<file path="config.mk">
export PLATFORM = asap7
export DESIGN_NAME = fpalu_arbiter_flat
export DESIGN_NICKNAME = d
export VERILOG_FILES = /design/src/rtl/fpalu_arbiter_if.sv /design/src/rtl/fpalu_arbiter.sv /design/src/flat_wrapper.sv
export SDC_FILE = /design/constraint.sdc
export NUM_CORES = 1
export LEC_CHECK = 0
export BUFFER_PORTS_ARGS = -buffer_cell BUFx2_ASAP7_75t_R
export CORE_MARGIN = 0.75
export CORE_UTILIZATION = 27
export CORNER = WC
export CTS_CLUSTER_DIAMETER = 25
export DETAILED_ROUTE_END_ITERATION = 8
export PLACE_DENSITY = 0.49
export SLEW_MARGIN = 20
export SYNTH_ARGS = -nofsm -noshare
export SYNTH_HDL_FRONTEND = slang
export SYNTH_SLANG_ARGS = --single-unit
</file>
<file path="constraint.sdc">
# times in ps, capacitances in fF
create_clock -name clk -period 590 [get_ports clk]
set_clock_uncertainty 5 [all_clocks]
set_input_delay 0 -clock clk [delete_from_list [all_inputs] [get_ports clk]]
set_output_delay 0 -clock clk [all_outputs]
set_load 1 [all_outputs]
</file>
<file path="src/rtl/fpalu_arbiter_if.sv">
// fpalu_arbiter_if: bundle between two FPALU requesters, the arbiter and the FPALU.
//   req0_* / req1_* : valid/ready issue ports (opcode, operands A/B) for ch0/ch1
//   alu_*           : registered FPALU inputs, alu_y is the FPALU result
//   rsp0/1_valid    : one-cycle result pulses, rsp_y shared result data
//   busy            : operations in flight or a mode-switch drain in progress
// Modports: slave = arbiter side, master = requester/FPALU side.
interface fpalu_arbiter_if #(parameter int W = 29);
  logic         req0_valid, req0_ready;
  logic [1:0]   req0_op;
  logic [W-1:0] req0_a, req0_b;
  logic         req1_valid, req1_ready;
  logic [1:0]   req1_op;
  logic [W-1:0] req1_a, req1_b;
  logic [1:0]   alu_opcode;
  logic [W-1:0] alu_a, alu_b, alu_y;
  logic         rsp0_valid, rsp1_valid;
  logic [W-1:0] rsp_y;
  logic         busy;

  modport slave (
    input  req0_valid, req0_op, req0_a, req0_b,
    input  req1_valid, req1_op, req1_a, req1_b,
    output req0_ready, req1_ready,
    output alu_opcode, alu_a, alu_b,
    input  alu_y,
    output rsp0_valid, rsp1_valid, rsp_y, busy
  );

  modport master (
    output req0_valid, req0_op, req0_a, req0_b,
    output req1_valid, req1_op, req1_a, req1_b,
    input  req0_ready, req1_ready,
    input  alu_opcode, alu_a, alu_b,
    output alu_y,
    input  rsp0_valid, rsp1_valid, rsp_y, busy
  );
endinterface

</file>
<file path="src/rtl/fpalu_arbiter.sv">
// fpalu_arbiter: shares one fixed-latency FPALU between two requesters.
//   clk, rst : clock, synchronous active-high reset
//   bus      : fpalu_arbiter_if.slave (request ports, FPALU ports, responses, busy)
//   Optional macro FPALU_ARB_PERF_EN adds perf_issue0/perf_issue1/perf_drain
//   16-bit saturating counters (accepted issues per channel, DRAIN cycles).
// Round-robin issue, one operand register stage, LAT-deep tag pipe routing each
// result back to its issuer. The FPALU opcode may only change while no
// operation is inside the FPALU; a mismatching winner waits in DRAIN.
module fpalu_arbiter #(
  parameter int LAT = 2,   // FPALU latency, operand register -> valid alu_y (1..8)
  parameter int W   = 29
) (
  input  logic            clk,
  input  logic            rst,
  fpalu_arbiter_if.slave  bus
`ifdef FPALU_ARB_PERF_EN
  ,
  output logic [15:0]     perf_issue0,
  output logic [15:0]     perf_issue1,
  output logic [15:0]     perf_drain
`endif
);
  typedef enum logic {RUN, DRAIN} state_t;
  localparam logic [1:0] OP_RST = 2'b10;

  state_t       state, state_nxt;
  logic         rr;                  // preferred channel when both request
  logic         drain_ch, drain_ch_nxt;
  // vld_pipe[i]/ch_pipe[i]: tag of the op i cycles past the operand register;
  // index LAT is the tag aligned with the current alu_y.
  logic [LAT:0] vld_pipe, ch_pipe;
  logic         win_vld, win_ch, pipe_empty, issue, issue_ch;
  logic [1:0]   win_op;

  assign win_vld    = bus.req0_valid | bus.req1_valid;
  assign win_ch     = (bus.req0_valid & bus.req1_valid) ? rr : bus.req1_valid;
  assign win_op     = win_ch ? bus.req1_op : bus.req0_op;
  // Stage LAT is already out of the FPALU, so it does not block a mode switch.
  assign pipe_empty = ~|vld_pipe[LAT-1:0];

  always_comb begin
    state_nxt    = state;
    drain_ch_nxt = drain_ch;
    issue        = 1'b0;
    issue_ch     = win_ch;
    if (!rst) begin
      case (state)
        RUN: begin
          if (win_vld) begin
            if (win_op == bus.alu_opcode || pipe_empty) begin
              issue = 1'b1;
            end else begin
              state_nxt    = DRAIN;
              drain_ch_nxt = win_ch;
            end
          end
        end
        DRAIN: begin
          // Latched winner keeps priority; the other channel cannot overtake it.
          issue_ch = drain_ch;
          if (pipe_empty) begin
            state_nxt = RUN;
            issue     = drain_ch ? bus.req1_valid : bus.req0_valid;
          end
        end
        default: state_nxt = RUN;
      endcase
    end
  end

  assign bus.req0_ready = issue & ~issue_ch;
  assign bus.req1_ready = issue & issue_ch;
  assign bus.busy       = (|vld_pipe) | (state == DRAIN);

  always_ff @(posedge clk) begin
    if (rst) begin
      state    <= RUN;
      drain_ch <= 1'b0;
      rr       <= 1'b0;
    end else begin
      state    <= state_nxt;
      drain_ch <= drain_ch_nxt;
      if (issue) rr <= ~issue_ch;
    end
  end

  always_ff @(posedge clk) begin
    if (rst) begin
      bus.alu_opcode <= OP_RST;
      bus.alu_a      <= '0;
      bus.alu_b      <= '0;
      vld_pipe       <= '0;
      ch_pipe        <= '0;
      bus.rsp0_valid <= 1'b0;
      bus.rsp1_valid <= 1'b0;
      bus.rsp_y      <= '0;
    end else begin
      if (issue) begin
        bus.alu_opcode <= issue_ch ? bus.req1_op : bus.req0_op;
        bus.alu_a      <= issue_ch ? bus.req1_a  : bus.req0_a;
        bus.alu_b      <= issue_ch ? bus.req1_b  : bus.req0_b;
      end
      vld_pipe       <= {vld_pipe[LAT-1:0], issue};
      ch_pipe        <= {ch_pipe[LAT-1:0], issue_ch};
      bus.rsp0_valid <= vld_pipe[LAT] & ~ch_pipe[LAT];
      bus.rsp1_valid <= vld_pipe[LAT] & ch_pipe[LAT];
      if (vld_pipe[LAT]) bus.rsp_y <= bus.alu_y;
    end
  end

`ifdef FPALU_ARB_PERF_EN
  always_ff @(posedge clk) begin
    if (rst) begin
      perf_issue0 <= '0;
      perf_issue1 <= '0;
      perf_drain  <= '0;
    end else begin
      if (issue && !issue_ch && perf_issue0 != 16'hFFFF) perf_issue0 <= perf_issue0 + 16'd1;
      if (issue && issue_ch && perf_issue1 != 16'hFFFF)  perf_issue1 <= perf_issue1 + 16'd1;
      if (state == DRAIN && perf_drain != 16'hFFFF)      perf_drain  <= perf_drain + 16'd1;
    end
  end
`endif
endmodule

</file>
<file path="src/flat_wrapper.sv">
// flat-port wrapper written by rule: the top's interface ports become plain ports
module fpalu_arbiter_flat 
#(
  parameter int LAT = 2,                                                           
  parameter int W   = 29
)
  (clk, rst, bus_req0_valid, bus_req0_op, bus_req0_a, bus_req0_b, bus_req1_valid, bus_req1_op, bus_req1_a, bus_req1_b, bus_req0_ready, bus_req1_ready, bus_alu_opcode, bus_alu_a, bus_alu_b, bus_alu_y, bus_rsp0_valid, bus_rsp1_valid, bus_rsp_y, bus_busy);
  fpalu_arbiter_if #(.W(W)) bus_i ();
  input  logic clk;
  input  logic rst;
  input wire logic [$bits(bus_i.req0_valid)-1:0] bus_req0_valid;
  input wire logic [$bits(bus_i.req0_op)-1:0] bus_req0_op;
  input wire logic [$bits(bus_i.req0_a)-1:0] bus_req0_a;
  input wire logic [$bits(bus_i.req0_b)-1:0] bus_req0_b;
  input wire logic [$bits(bus_i.req1_valid)-1:0] bus_req1_valid;
  input wire logic [$bits(bus_i.req1_op)-1:0] bus_req1_op;
  input wire logic [$bits(bus_i.req1_a)-1:0] bus_req1_a;
  input wire logic [$bits(bus_i.req1_b)-1:0] bus_req1_b;
  output wire logic [$bits(bus_i.req0_ready)-1:0] bus_req0_ready;
  output wire logic [$bits(bus_i.req1_ready)-1:0] bus_req1_ready;
  output wire logic [$bits(bus_i.alu_opcode)-1:0] bus_alu_opcode;
  output wire logic [$bits(bus_i.alu_a)-1:0] bus_alu_a;
  output wire logic [$bits(bus_i.alu_b)-1:0] bus_alu_b;
  input wire logic [$bits(bus_i.alu_y)-1:0] bus_alu_y;
  output wire logic [$bits(bus_i.rsp0_valid)-1:0] bus_rsp0_valid;
  output wire logic [$bits(bus_i.rsp1_valid)-1:0] bus_rsp1_valid;
  output wire logic [$bits(bus_i.rsp_y)-1:0] bus_rsp_y;
  output wire logic [$bits(bus_i.busy)-1:0] bus_busy;
  assign bus_i.req0_valid = bus_req0_valid;
  assign bus_i.req0_op = bus_req0_op;
  assign bus_i.req0_a = bus_req0_a;
  assign bus_i.req0_b = bus_req0_b;
  assign bus_i.req1_valid = bus_req1_valid;
  assign bus_i.req1_op = bus_req1_op;
  assign bus_i.req1_a = bus_req1_a;
  assign bus_i.req1_b = bus_req1_b;
  assign bus_req0_ready = bus_i.req0_ready;
  assign bus_req1_ready = bus_i.req1_ready;
  assign bus_alu_opcode = bus_i.alu_opcode;
  assign bus_alu_a = bus_i.alu_a;
  assign bus_alu_b = bus_i.alu_b;
  assign bus_i.alu_y = bus_alu_y;
  assign bus_rsp0_valid = bus_i.rsp0_valid;
  assign bus_rsp1_valid = bus_i.rsp1_valid;
  assign bus_rsp_y = bus_i.rsp_y;
  assign bus_busy = bus_i.busy;
  fpalu_arbiter #(.LAT(LAT), .W(W)) u_core (.clk(clk), .rst(rst), .bus(bus_i));
endmodule
</file>
==> run summary, run 1 <==
DIE
----------------------------------------------------------------------------------------
Area of the core                                                                276 um^2
Starting density of the core                                                       0.276
Number of placed I/O pins                                                            247
Overall die height                                                               18.3 um
Die width                                                                        18.3 um
Site Rows                                                                             61
Overall die area                                                                334 um^2

HOLD PATH
----------------------------------------------------------------------------------------
Hold path cells                                                                        5
Worst Hold Class                                                            input pin to flip-flop

SYNTH
----------------------------------------------------------------------------------------
Number of warnings reported in the yosys synthesis log                                 1
Cells after Synth                                                                    669
Synth Register Bits                                                                  100
Summed instance area of the synthesized netlist                                76.0 um^2
Post-Synthesis Net Count                                                             822
Synth area leader                                                           DFFHQNx1_ASAP7_75t_R
Top post-synthesis cells by area                                            DFFHQNx1_ASAP7_75t_R (38%), OA211x2_ASAP7_75t_R (14%), BUFx2_ASAP7_75t_R (11%)
Synth async-reset ratio                                                                0
Post-synthesis average cell area                                              0.114 um^2
Share of the yosys chip area belonging to registers                                0.384
Top cell types by occurrence after synthesis                                BUFx2_ASAP7_75t_R (115), DFFHQNx1_ASAP7_75t_R (100), INVx1_ASAP7_75t_R (100), OA211x2_ASAP7_75t_R (91), OR2x2_ASAP7_75t_R (86)
Area share of the largest cell type after synthesis                                0.384
Dominant register cell in the synthesized netlist                           DFFHQNx1_ASAP7_75t_R
Most common cell in the netlist                                             BUFx2_ASAP7_75t_R
Count of unique library cells instantiated by Yosys                                   23

SETUP PATH
----------------------------------------------------------------------------------------
R2r startpoint                                                              u_core.state$_SDFF_PP0_
CP arrival                                                                        550 ps
Data required time at the worst endpoint                                          585 ps
Startpoint kind of the worst setup timing path                                 flip-flop
Kind of critical path                                                       flip-flop to output pin
Logic depth of the worst register-to-register path                                     8
Worst Setup EP                                                              bus_req0_ready
Setup slack of the most critical reg-to-reg path                                   83 ps
CP endpoint kind                                                              output pin
Crit Path Max Fanout                                                                  43
Crit. Startpoint                                                            u_core.rr$_SDFFE_PP0P_
End of the worst register-to-register path                                  u_core.bus.alu_opcode[0]$_SDFFE_PP0P_

POWER AND IR DROP
----------------------------------------------------------------------------------------
Static Leakage                                                                   1.41 uW
Total power per unit cell area                                              5900 nW/um^2
Post-layout power                                                                 650 uW
Worst voltage drop across the vdd grid                                           1440 uV

ROUTE
----------------------------------------------------------------------------------------
Iteration-0 DRC Markers                                                               89
Routed via count divided by cell count                                              5.66
Routed len/inst                                                                  1.64 um
Post-route ant nets                                                                    0
Number of search-and-repair iterations in the first detailed-routing pass              2
DR vias                                                                             6713
Drt total wl                                                                     1940 um
DRC violations left                                                                    0

PLACEMENT
----------------------------------------------------------------------------------------
Cell count after placement                                                           922
Input/output buffers                                                                 246
GPL Wtd Cong                                                                       0.550
Dpl hpwl                                                                         1340 um

CTS
----------------------------------------------------------------------------------------
Maximum level of the CTS H-tree                                                        3
Number of buffers inserted by post-CTS setup repair                                    0
Clock root buffer master                                                    BUFx4_ASAP7_75t_R
Count of clock tree sinks                                                            100
CTS buffer count                                                                       9
Clock Tree Buf Depth                                                                   2
Clock tree from TritonCTS                                                          built
Clock slew at reported path FFs                                                    50 ps
Worst-Skew Late Latency                                                           100 ps

FINAL LAYOUT
----------------------------------------------------------------------------------------
Share of post-route cells with drive strength above 1                              0.726
Layout filler cell count                                                            1434
Register Area                                                                  29.2 um^2
Antenna diode count                                                                    0
Area Growth Syn to Fin                                                             45.0%
Non-filler instance count after layout                                              1185
Area occupied by multi-input gates                                             33.0 um^2
Net count, final                                                                    1211

STA
----------------------------------------------------------------------------------------
Final Slew Violations                                                                  0
Peak Freq                                                                       1800 MHz
TNS Setup                                                                           0 ps
RSZ-0062 raised after global routing                                               false
Worst slew pin tran                                                               162 ps
Relative max-transition margin                                                     0.492
Number of endpoints failing setup at the final stage                                   0
Final Cycle Share                                                                  0.941
Fin. Hold Viols                                                                        0
Shortest period the worst path allows                                             555 ps

GLOBAL ROUTING
----------------------------------------------------------------------------------------
Pin count of the biggest net entering global routing                                  48
Vias in the first global route                                                      6536
Total congestion overflow                                                              0
First-pass GRT wire length                                                       3070 um
Overall fraction of global-route tracks in use                                    0.0703

RUN
----------------------------------------------------------------------------------------
Max-cap viol count                                                                     0

RUN STATUS
----------------------------------------------------------------------------------------
Result of the run                                                           finished, final reports clean

[where the power goes]
group | switching, uW | internal, uW
clock network | 59.9 | 55.2
registers | 12.3 | 223
logic | 119 | 180
[registers in the layout, indices dropped and copies added, names as in the netlist]
signal and count:
u_core.bus.alu_a 29, u_core.drain_ch 1, u_core.bus.rsp0_valid 1, u_core.bus.rsp_y 29, u_core.state 1, u_core.bus.alu_b 29, u_core.vld_pipe 3, u_core.bus.alu_opcode 2
u_core.ch_pipe 3, u_core.rr 1, u_core.bus.rsp1_valid 1
[layout by cell type, fill, tap and decap left out, drive strengths merged, types with 3 or more instances in the layout]
| master | netlist | routed |
|---|---|---|
| INV | 103 | 104 |
| AND2 | 68 | 68 |
| DFFHQN | 100 | 100 |
| AND4 | 4 | 4 |
| OR2 | 86 | 86 |
| NOR2 | 7 | 7 |
| AO21 | 64 | 64 |
| OA211 | 91 | 91 |
| BUF | 126 | 516 |
| OR3 | 4 | 4 |
| OAI21 | 3 | 3 |
| CKINVDC | 0 | 3 |
[layer usage]
metal  up-vias  GRT usage  wire (um)
M1        2839          -          -
M2        3350      0.151        774
M3         381      0.134        875
M4         143     0.0279        164
M5           0     0.0329        125
M6           0          0          0
M7           -          0          0
[logic make-up (layout without fill, tap and decap cells)]
family          count (synthesis)  in the layout  share of synthesized area
buf+inv                       229            623                      0.183
simple gates                  175            175                      0.202
compound gates                165            165                      0.231
flops                         100            100                      0.384
[final cells by class]
type	instances	share of cell area
inverters	103	0.0414
multi-input cells	340	0.299
clock buffers	12	0.0173
repair buffers	504	0.336
well taps	122	0.0323
flip-flops and latches	100	0.264
clock inverters	4	0.0100
[worst min-delay path by stage]
stage / start / to / slack [ps]
2_1_floorplan: bus_alu_y[0] / u_core.bus.rsp_y[0]$_SDFFE_PP0P_ / 33
3_3_place_gp: rst / u_core.drain_ch$_SDFFE_PP0P_ / 57
3_5_place_dp: rst / u_core.drain_ch$_SDFFE_PP0P_ / 57
4_1_cts: bus_alu_y[4] / u_core.bus.rsp_y[4]$_SDFFE_PP0P_ / -33
5_1_grt: bus_req1_op[1] / u_core.bus.alu_opcode[1]$_SDFFE_PP1P_ / 3
6_report: bus_req1_op[1] / u_core.bus.alu_opcode[1]$_SDFFE_PP1P_ / 10
[metrics by stage]
| stage | utilization | setup WS [ps] | hold slack (ps) | area [um^2] |
|---|---|---|---|---|
| 4_1_cts | 0.385 | 7.40 | -33.2 | 106 |
| 3_3_place_gp | 0.323 | 83.0 | 57.2 | 89.2 |
| 6_report | 0.400 | 34.7 | 10.0 | 110 |
| 3_5_place_dp | 0.323 | 80.7 | 56.9 | 89.2 |
| 2_1_floorplan | - | 116 | 32.6 | 76.0 |
| 5_1_grt | 0.400 | 7.09 | 3.04 | 110 |
[critical path, stage by stage (launching register included)]
cell	delay [ps]
DFFHQNx1_ASAP7_75t_R	106
AND2x2_ASAP7_75t_R	50
OA211x2_ASAP7_75t_R	49
OR4x1_ASAP7_75t_R	64
AO31x2_ASAP7_75t_R	45
BUFx6f_ASAP7_75t_R	46
AND2x2_ASAP7_75t_R	50
BUFx2_ASAP7_75t_R	31
[what timing repair did]
item / CTS / global route
endpoints found under the hold margin: 98 / 21
hold buffers: 190 / 57
resized for setup: 2 / 2
endpoints found under the setup margin: 2 / 2
Note: power is estimated with default switching activity, not from simulation.
==> inputs of run 2 (changes only) <==
==> constraint.sdc (replaced) <==
# times in ps, capacitances in fF
create_clock -name clk -period 590 [get_ports clk]
set_clock_uncertainty 5 [all_clocks]
set_input_delay 0 -clock clk [delete_from_list [all_inputs] [get_ports clk]]
set_output_delay 0 -clock clk [all_outputs]
set_load 10 [all_outputs]
==> run 2 against run 1 <==
Compared with the run above: hold slack got worse by 1.3 ps; non-clock buffer count increased by 1; global-route usage about the same; clock-buffer cell count increased by 2; sequential share of layout area increased by 0.13 points; fmax decreased by 0.50%; sequential power about the same; first-iteration DRC count increased by 6.7%; combinational power increased by 43%; die area unchanged; total power increased by 20%; via count increased by 0.86%.
==> run summary, run 2 (same netlist as run 1, synthesis figures left out) <==
RUN STATUS
----------------------------------------------------------------------------------------
Result of the run                                                           finished, final reports clean

SETUP PATH
----------------------------------------------------------------------------------------
Data required time at the worst endpoint                                          585 ps   about the same
Logic depth of the worst register-to-register path                                     8   unchanged
Number of stages on the worst setup path                                               7   unchanged
Ordered list of cells on the worst path                                     AND2x2, OA211x2, OR4x1, AO31x2, BUFx6f, AND2x2, BUFx2
CP endpoint kind                                                              output pin
End of the worst register-to-register path                                  u_core.bus.alu_opcode[0]$_SDFFE_PP0P_
Setup slack of the most critical reg-to-reg path                                   87 ps   +5 ps
R2r startpoint                                                              u_core.state$_SDFF_PP0_
Worst path slowest cell                                                     DFFHQNx1_ASAP7_75t_R
Worst Setup EP                                                              bus_req1_ready
Startpoint kind of the worst setup timing path                                 flip-flop
Critical path's top delay family                                            simple AND/OR/NAND/NOR gates
Kind of critical path                                                       flip-flop to output pin
CP arrival                                                                        553 ps   +3 ps
Crit Path Max Fanout                                                                  43   unchanged
Top cell by count, worst path                                               AND2x2_ASAP7_75t_R
Worst stage delay on the critical path                                             94 ps   -12 ps
Crit. Startpoint                                                            u_core.rr$_SDFFE_PP0P_
Crit path buf inv count                                                                2   unchanged

STA
----------------------------------------------------------------------------------------
Number of endpoints failing setup at the final stage                                   0   unchanged
Shortest period the worst path allows                                             558 ps   +2.80 ps
Fin. Hold Viols                                                                        0   unchanged
Peak Freq                                                                       1790 MHz   -0.50%
Final Cycle Share                                                                  0.946   +0.00475
Relative max-transition margin                                                     0.507   +0.0142
Final Slew Violations                                                                  0   unchanged
Worst slew pin tran                                                               158 ps   -4.55 ps
TNS Setup                                                                           0 ps   unchanged
RSZ-0062 raised after global routing                                               false

ROUTE
----------------------------------------------------------------------------------------
Drt total wl                                                                     1950 um   +0.57%
Routed via count divided by cell count                                              5.71   +0.78%
Amount of wire on M4 after detailed routing                                       158 um   -3.7%
Iteration-0 DRC Markers                                                               95   +6.7%
Routed len/inst                                                                  1.64 um   +0.48%
Uppermost metal layer occupied by signal nets                                         M5
DRC violations left                                                                    0   unchanged
Post-route ant nets                                                                    0   unchanged
DR vias                                                                             6771   +0.86%
Number of search-and-repair iterations in the first detailed-routing pass              4   +2
M2 routed wirelength after detailed routing                                       790 um   +2.1%
Routed length on M3                                                               884 um   +1.0%

POWER AND IR DROP
----------------------------------------------------------------------------------------
Switching fraction of total power                                                  0.400   +0.107
Worst voltage drop across the vdd grid                                           1750 uV   +21%
Post-layout power                                                                 779 uW   +20%
Net switching power figure                                                        312 uW   +63%
Total power per unit cell area                                              7090 nW/um^2   +20%
Static Leakage                                                                   1.41 uW   +0.22%
Internal cell power                                                               465 uW   +1.7%
Part of the total power dissipated in the clock network                            0.148   -0.029
Share of power burned in combinational logic                                       0.551   +0.090
Part of the total power dissipated in sequential elements                          0.301   -0.061

RUN
----------------------------------------------------------------------------------------
Max-cap viol count                                                                     0   unchanged

CTS
----------------------------------------------------------------------------------------
Clock slew at reported path FFs                                                    47 ps   -3 ps
Maximum level of the CTS H-tree                                                        3   unchanged
Clock tree from TritonCTS                                                          built
Worst-Skew Late Latency                                                            99 ps   -2 ps
CTS buffer count                                                                       9   unchanged
Count of clock tree sinks                                                            100   unchanged
Clock Tree Buf Depth                                                                   2   unchanged
Clock root buffer master                                                    BUFx4_ASAP7_75t_R

FINAL LAYOUT
----------------------------------------------------------------------------------------
Most common library cell in the layout ignoring fill and taps               BUFx2_ASAP7_75t_R
Layout filler cell count                                                            1447   +0.91%
Net count, final                                                                    1212   +0.083%
Area Growth Syn to Fin                                                             44.3%
Biggest registers after layout                                              u_core.bus.alu_a: 29 flops, u_core.bus.alu_b: 29 flops, u_core.bus.rsp_y: 29 flops
Leading cell types in the layout, fill and taps excluded                    BUFx2_ASAP7_75t_R (499), DFFHQNx1_ASAP7_75t_R (100), INVx1_ASAP7_75t_R (99), OA211x2_ASAP7_75t_R (91), OR2x2_ASAP7_75t_R (86)
Register Area                                                                  29.2 um^2   unchanged
Share of post-route cells with drive strength above 1                              0.727   about the same
Area occupied by multi-input gates                                             33.0 um^2   unchanged
Antenna diode count                                                                    0   unchanged
Utilization after layout                                                           0.398   -0.00190

GLOBAL ROUTING
----------------------------------------------------------------------------------------
Vias in the first global route                                                      6704   +2.6%
Pin count of the biggest net entering global routing                                  48   unchanged
Total congestion overflow                                                              0   unchanged
Overall fraction of global-route tracks in use                                    0.0698   -0.000429
First-pass GRT wire length                                                       3070 um   -0.13%

HOLD PATH
----------------------------------------------------------------------------------------
Worst Hold Class                                                            input pin to flip-flop
Hold Path Origin                                                            bus_req1_valid

DIE
----------------------------------------------------------------------------------------
Site Rows                                                                             61   unchanged
Die width                                                                        18.3 um   unchanged
Area of the core                                                                276 um^2   unchanged
Overall die height                                                               18.3 um   unchanged
Overall die area                                                                334 um^2   unchanged
Number of placed I/O pins                                                            247   unchanged
Starting density of the core                                                       0.276   unchanged

PLACEMENT
----------------------------------------------------------------------------------------
Dpl hpwl                                                                         1340 um   about the same
Input/output buffers                                                                 246   unchanged
GPL Wtd Cong                                                                       0.546   -0.76%

run 2: cell types whose count changed in the layout (fill, tap and decap cells not counted):
cell,delta
CKINVDCx5p33_ASAP7_75t_R,-2
INVx6_ASAP7_75t_R,-1
BUFx3_ASAP7_75t_R,+2
BUFx10_ASAP7_75t_R,+1
CKINVDCx6p67_ASAP7_75t_R,-1
INVx5_ASAP7_75t_R,+2
run 2: worst reg2reg max path: cells and delay by family, from the launching register on:
family | cells | stage delay (ps)
AOI/OAI and AO/OA | 3 | 143
and+or+nand+nor | 2 | 68
DFF | 1 | 113
buffers and inverters | 3 | 155
run 2: worst min-delay path by stage:
stage,to,depth (start not counted),slack (ps)
after CTS,u_core.bus.alu_a[18]$_SDFFE_PP0P_,3,-31
final,u_core.state$_SDFF_PP0_,5,9
after global routing,u_core.state$_SDFF_PP0_,5,6
after global placement,u_core.drain_ch$_SDFFE_PP0P_,2,57
after floorplan,u_core.bus.rsp_y[0]$_SDFFE_PP0P_,2,33
after detailed placement,u_core.drain_ch$_SDFFE_PP0P_,2,58
run 2: per-layer routing:
layer  track usage  vias up
M1               -     2841
M2           0.149     3413
M4          0.0277      145
M3           0.137      372
M6               0        0
M7               0        -
M5          0.0285        0
run 2: area by class of cell:
class,instances,share of cell area
inverters,103,0.0416
clock inverters,2,0.00186
clock buffers,14,0.0199
repair buffers,505,0.338
multi-input cells,340,0.300
well taps,122,0.0324
flip-flops and latches,100,0.266
run 2: through the flow:
| stage | instances | hold WS [ps] | worst slack, ps | cell area, um^2 |
|---|---|---|---|---|
| final | 1186 | 8.72 | 31.9 | 110 |
| after CTS | 1130 | -30.6 | 3.21 | 106 |
| after detailed placement | 922 | 57.8 | 80.2 | 89.2 |
| after global routing | 1186 | 5.75 | 3.19 | 110 |
| after floorplan | 669 | 32.6 | 95.2 | 76.0 |
| after global placement | 922 | 57.0 | 82.8 | 89.2 |
run 2: what timing repair did:
| action | CTS | global route |
|---|---|---|
| gates resized for setup | 3 | 2 |
| setup buffers | 2 | 0 |
| hold buffers | 190 | 56 |
| hold endpoints to repair | 98 | 20 |
| setup endpoints to repair | 2 | 2 |
| pin swaps | 0 | 0 |
run 2: power by group through the flow:
| stage | Clock [uW] | Combinational (uW) | Sequential, uW |
|---|---|---|---|
| 5_1_grt | 123 | 448 | 237 |
| 3_5_place_dp | 0 | 393 | 243 |
| 4_1_cts | 118 | 423 | 235 |
| 3_3_place_gp | 0 | 393 | 243 |
| 6_report | 115 | 429 | 235 |
| 2_1_floorplan | 0 | 355 | 242 |
==> inputs of run 3 (changes only) <==
--- a/config.mk
+++ b/config.mk
@@ -7,11 +7,11 @@
 export LEC_CHECK = 0
 export BUFFER_PORTS_ARGS = -buffer_cell BUFx2_ASAP7_75t_R
 export CORE_MARGIN = 0.75
-export CORE_UTILIZATION = 27
+export CORE_UTILIZATION = 50
 export CORNER = WC
 export CTS_CLUSTER_DIAMETER = 25
 export DETAILED_ROUTE_END_ITERATION = 8
-export PLACE_DENSITY = 0.49
+export PLACE_DENSITY = 0.8
 export SLEW_MARGIN = 20
 export SYNTH_ARGS = -nofsm -noshare
 export SYNTH_HDL_FRONTEND = slang
==> run 3 against run 2 <==
Compared with the run above: wire length grew 3.5%; register-to-register slack lost 31 ps; via count increased by 4.1%; core utilization grew 32 points; fmax rose by 4.6%; largest cell class unchanged.
==> run summary, run 3 (same netlist as run 1, synthesis figures left out) <==
RUN STATUS
----------------------------------------------------------------------------------------
Result of the run                                                           finished, final reports clean

DIE
----------------------------------------------------------------------------------------
Overall die height                                                               13.8 um   -24%
Site Rows                                                                             45   -26%
Starting density of the core                                                       0.508   +0.233
Area of the core                                                                150 um^2   -46%
Overall die area                                                                191 um^2   -43%
Die width                                                                        13.8 um   -24%
Number of placed I/O pins                                                            247   unchanged

STA
----------------------------------------------------------------------------------------
Number of endpoints failing setup at the final stage                                   0   unchanged
Final Cycle Share                                                                  0.904   -0.0417
Fin. Hold Viols                                                                        0   unchanged
Relative max-transition margin                                                     0.482   -0.0244
RSZ-0062 raised after global routing                                               false
Worst-case setup margin in the final layout                                      56.5 ps   +24.6 ps
Peak Freq                                                                       1870 MHz   +4.6%
Shortest period the worst path allows                                             534 ps   -24.6 ps
TNS Setup                                                                           0 ps   unchanged
Final Slew Violations                                                                  0   unchanged
Worst slew pin tran                                                               166 ps   +7.80 ps

RUN
----------------------------------------------------------------------------------------
Max-cap viol count                                                                     0   unchanged

ROUTE
----------------------------------------------------------------------------------------
DR vias                                                                             7046   +4.1%
Routed via count divided by cell count                                              6.16   +8.0%
Iteration-0 DRC Markers                                                              127   +34%
Number of search-and-repair iterations in the first detailed-routing pass              4   unchanged
Routed len/inst                                                                  1.77 um   +7.4%
DRC violations left                                                                    0   unchanged
Post-route ant nets                                                                    0   unchanged
Drt total wl                                                                     2020 um   +3.5%

FINAL LAYOUT
----------------------------------------------------------------------------------------
Net count, final                                                                    1201   -0.91%
Antenna diode count                                                                    0   unchanged
Biggest registers after layout                                              u_core.bus.alu_a: 29 flops, u_core.bus.alu_b: 29 flops, u_core.bus.rsp_y: 29 flops
Leading cell types in the layout, fill and taps excluded                    BUFx2_ASAP7_75t_R (487), DFFHQNx1_ASAP7_75t_R (100), INVx1_ASAP7_75t_R (99), OA211x2_ASAP7_75t_R (91), OR2x2_ASAP7_75t_R (86)
Cell area after layout                                                          107 um^2   -2.1%
Utilization after layout                                                           0.718   +0.320
Share of post-route cells with drive strength above 1                              0.724   -0.00286
Most common library cell in the layout ignoring fill and taps               BUFx2_ASAP7_75t_R
Area Growth Syn to Fin                                                             41.3%

GLOBAL ROUTING
----------------------------------------------------------------------------------------
Pin count of the biggest net entering global routing                                  54   +13%
First-pass GRT wire length                                                       3010 um   -2.0%
Total congestion overflow                                                              0   unchanged
Vias in the first global route                                                      6828   +1.8%
Overall fraction of global-route tracks in use                                     0.120   +0.0503

POWER AND IR DROP
----------------------------------------------------------------------------------------
Net switching power figure                                                        309 uW   -0.89%
Switching fraction of total power                                                  0.408   +0.00790
Static Leakage                                                                   1.39 uW   -1.6%
Internal cell power                                                               446 uW   -4.1%
Part of the total power dissipated in the clock network                            0.123   -0.025
Share of power burned in combinational logic                                       0.565   +0.014
Part of the total power dissipated in sequential elements                          0.312   +0.011
Total power per unit cell area                                              7040 nW/um^2   -0.72%
Worst voltage drop across the vdd grid                                           2520 uV   +44%

PLACEMENT
----------------------------------------------------------------------------------------
GPL Wtd Cong                                                                       0.570   +4.4%
Input/output buffers                                                                 246   unchanged
Minimum setup slack after placement                                              74.7 ps   -5.47 ps
Dpl hpwl                                                                         1250 um   -6.6%
Post-place instance area                                                       88.3 um^2   -1.0%

CTS
----------------------------------------------------------------------------------------
Number of buffers inserted by post-CTS setup repair                                    0   -2
Count of clock tree sinks                                                            100   unchanged
Clock root buffer master                                                    BUFx4_ASAP7_75t_R
Clock slew at reported path FFs                                                    42 ps   -6 ps
CTS buffer count                                                                       9   unchanged
Maximum level of the CTS H-tree                                                        3   unchanged
Clock Tree Buf Depth                                                                   2   unchanged
Worst-Skew Late Latency                                                            94 ps   -4 ps
Clock tree from TritonCTS                                                          built

SETUP PATH
----------------------------------------------------------------------------------------
Data required time at the worst endpoint                                          675 ps   +90 ps
Setup slack of the most critical reg-to-reg path                                   56 ps   -31 ps
CP arrival                                                                        618 ps   +65 ps
Crit Path Max Fanout                                                                  40   -7.0%
R2r startpoint                                                              u_core.rr$_SDFFE_PP0P_
End of the worst register-to-register path                                  u_core.bus.alu_a[24]$_SDFFE_PP0P_
Startpoint kind of the worst setup timing path                                 flip-flop
CP endpoint kind                                                               flip-flop
Worst Setup EP                                                              u_core.bus.alu_a[24]$_SDFFE_PP0P_
Kind of critical path                                                       flip-flop to flip-flop
Logic depth of the worst register-to-register path                                     7   -1
Crit. Startpoint                                                            u_core.rr$_SDFFE_PP0P_

HOLD PATH
----------------------------------------------------------------------------------------
Worst Hold Class                                                            input pin to flip-flop
Hold Path Origin                                                            bus_alu_y[23]
Hold path cells                                                                        4   -1

-- run 3: cell type report --
type | instances | area, um^2
tap | 90 | 2.62
timing repair buffer | 494 | 36.3
clock buffer | 14 | 1.72
fill | 662 | 42.2
clock inverter | 2 | 0.146
inverter | 103 | 4.56
sequential | 100 | 29.2
multi-input combinational | 340 | 33.0
-- run 3: worst min path at each step --
stage                                              endpoint  slack [ps]
after floorplan            u_core.bus.rsp_y[0]$_SDFFE_PP0P_          33
after global placement         u_core.drain_ch$_SDFFE_PP0P_          52
after detailed placement       u_core.drain_ch$_SDFFE_PP0P_          54
after CTS                  u_core.bus.alu_a[7]$_SDFFE_PP0P_         -26
after global routing      u_core.bus.rsp_y[23]$_SDFFE_PP0P_          -1
final                     u_core.bus.rsp_y[23]$_SDFFE_PP0P_           5
-- run 3: power by group through the flow --
stage	logic, uW	clock network [uW]	registers (uW)
after floorplan	355	0	242
after global placement	383	0	243
after detailed placement	388	0	243
after CTS	417	93.9	236
after global routing	441	98.7	237
final	428	93.2	236
-- run 3: metal layers --
metal / global-route usage / wire (um)
M2: 0.236 / 663
M6: 0 / 0
M5: 0.0559 / 126
M7: 0 / 0
M3: 0.255 / 1040
M4: 0.0371 / 188
-- run 3: what timing repair did --
item / 4_1_cts / 5_1_grt
hold buffers: 183 / 54
endpoints found under the hold margin: 97 / 22
resized for setup: 0 / 0
-- run 3: metrics by stage --
stage / total power, uW / instances / hold WS [ps]
finish: 757 / 1143 / 4.78
global route: 777 / 1143 / -1.47
CTS: 746 / 1089 / -26.1
detailed placement: 632 / 890 / 54.2
global placement: 626 / 888 / 52.0
floorplan: 596 / 669 / 32.6
-- run 3: critical path: stages, from the launching register on --
cell and delay [ps]:
DFFHQNx1_ASAP7_75t_R 104, AND2x2_ASAP7_75t_R 51, OA211x2_ASAP7_75t_R 50, OR4x1_ASAP7_75t_R 65, AO31x2_ASAP7_75t_R 55, BUFx3_ASAP7_75t_R 73, OR2x2_ASAP7_75t_R 56, OA211x2_ASAP7_75t_R 53
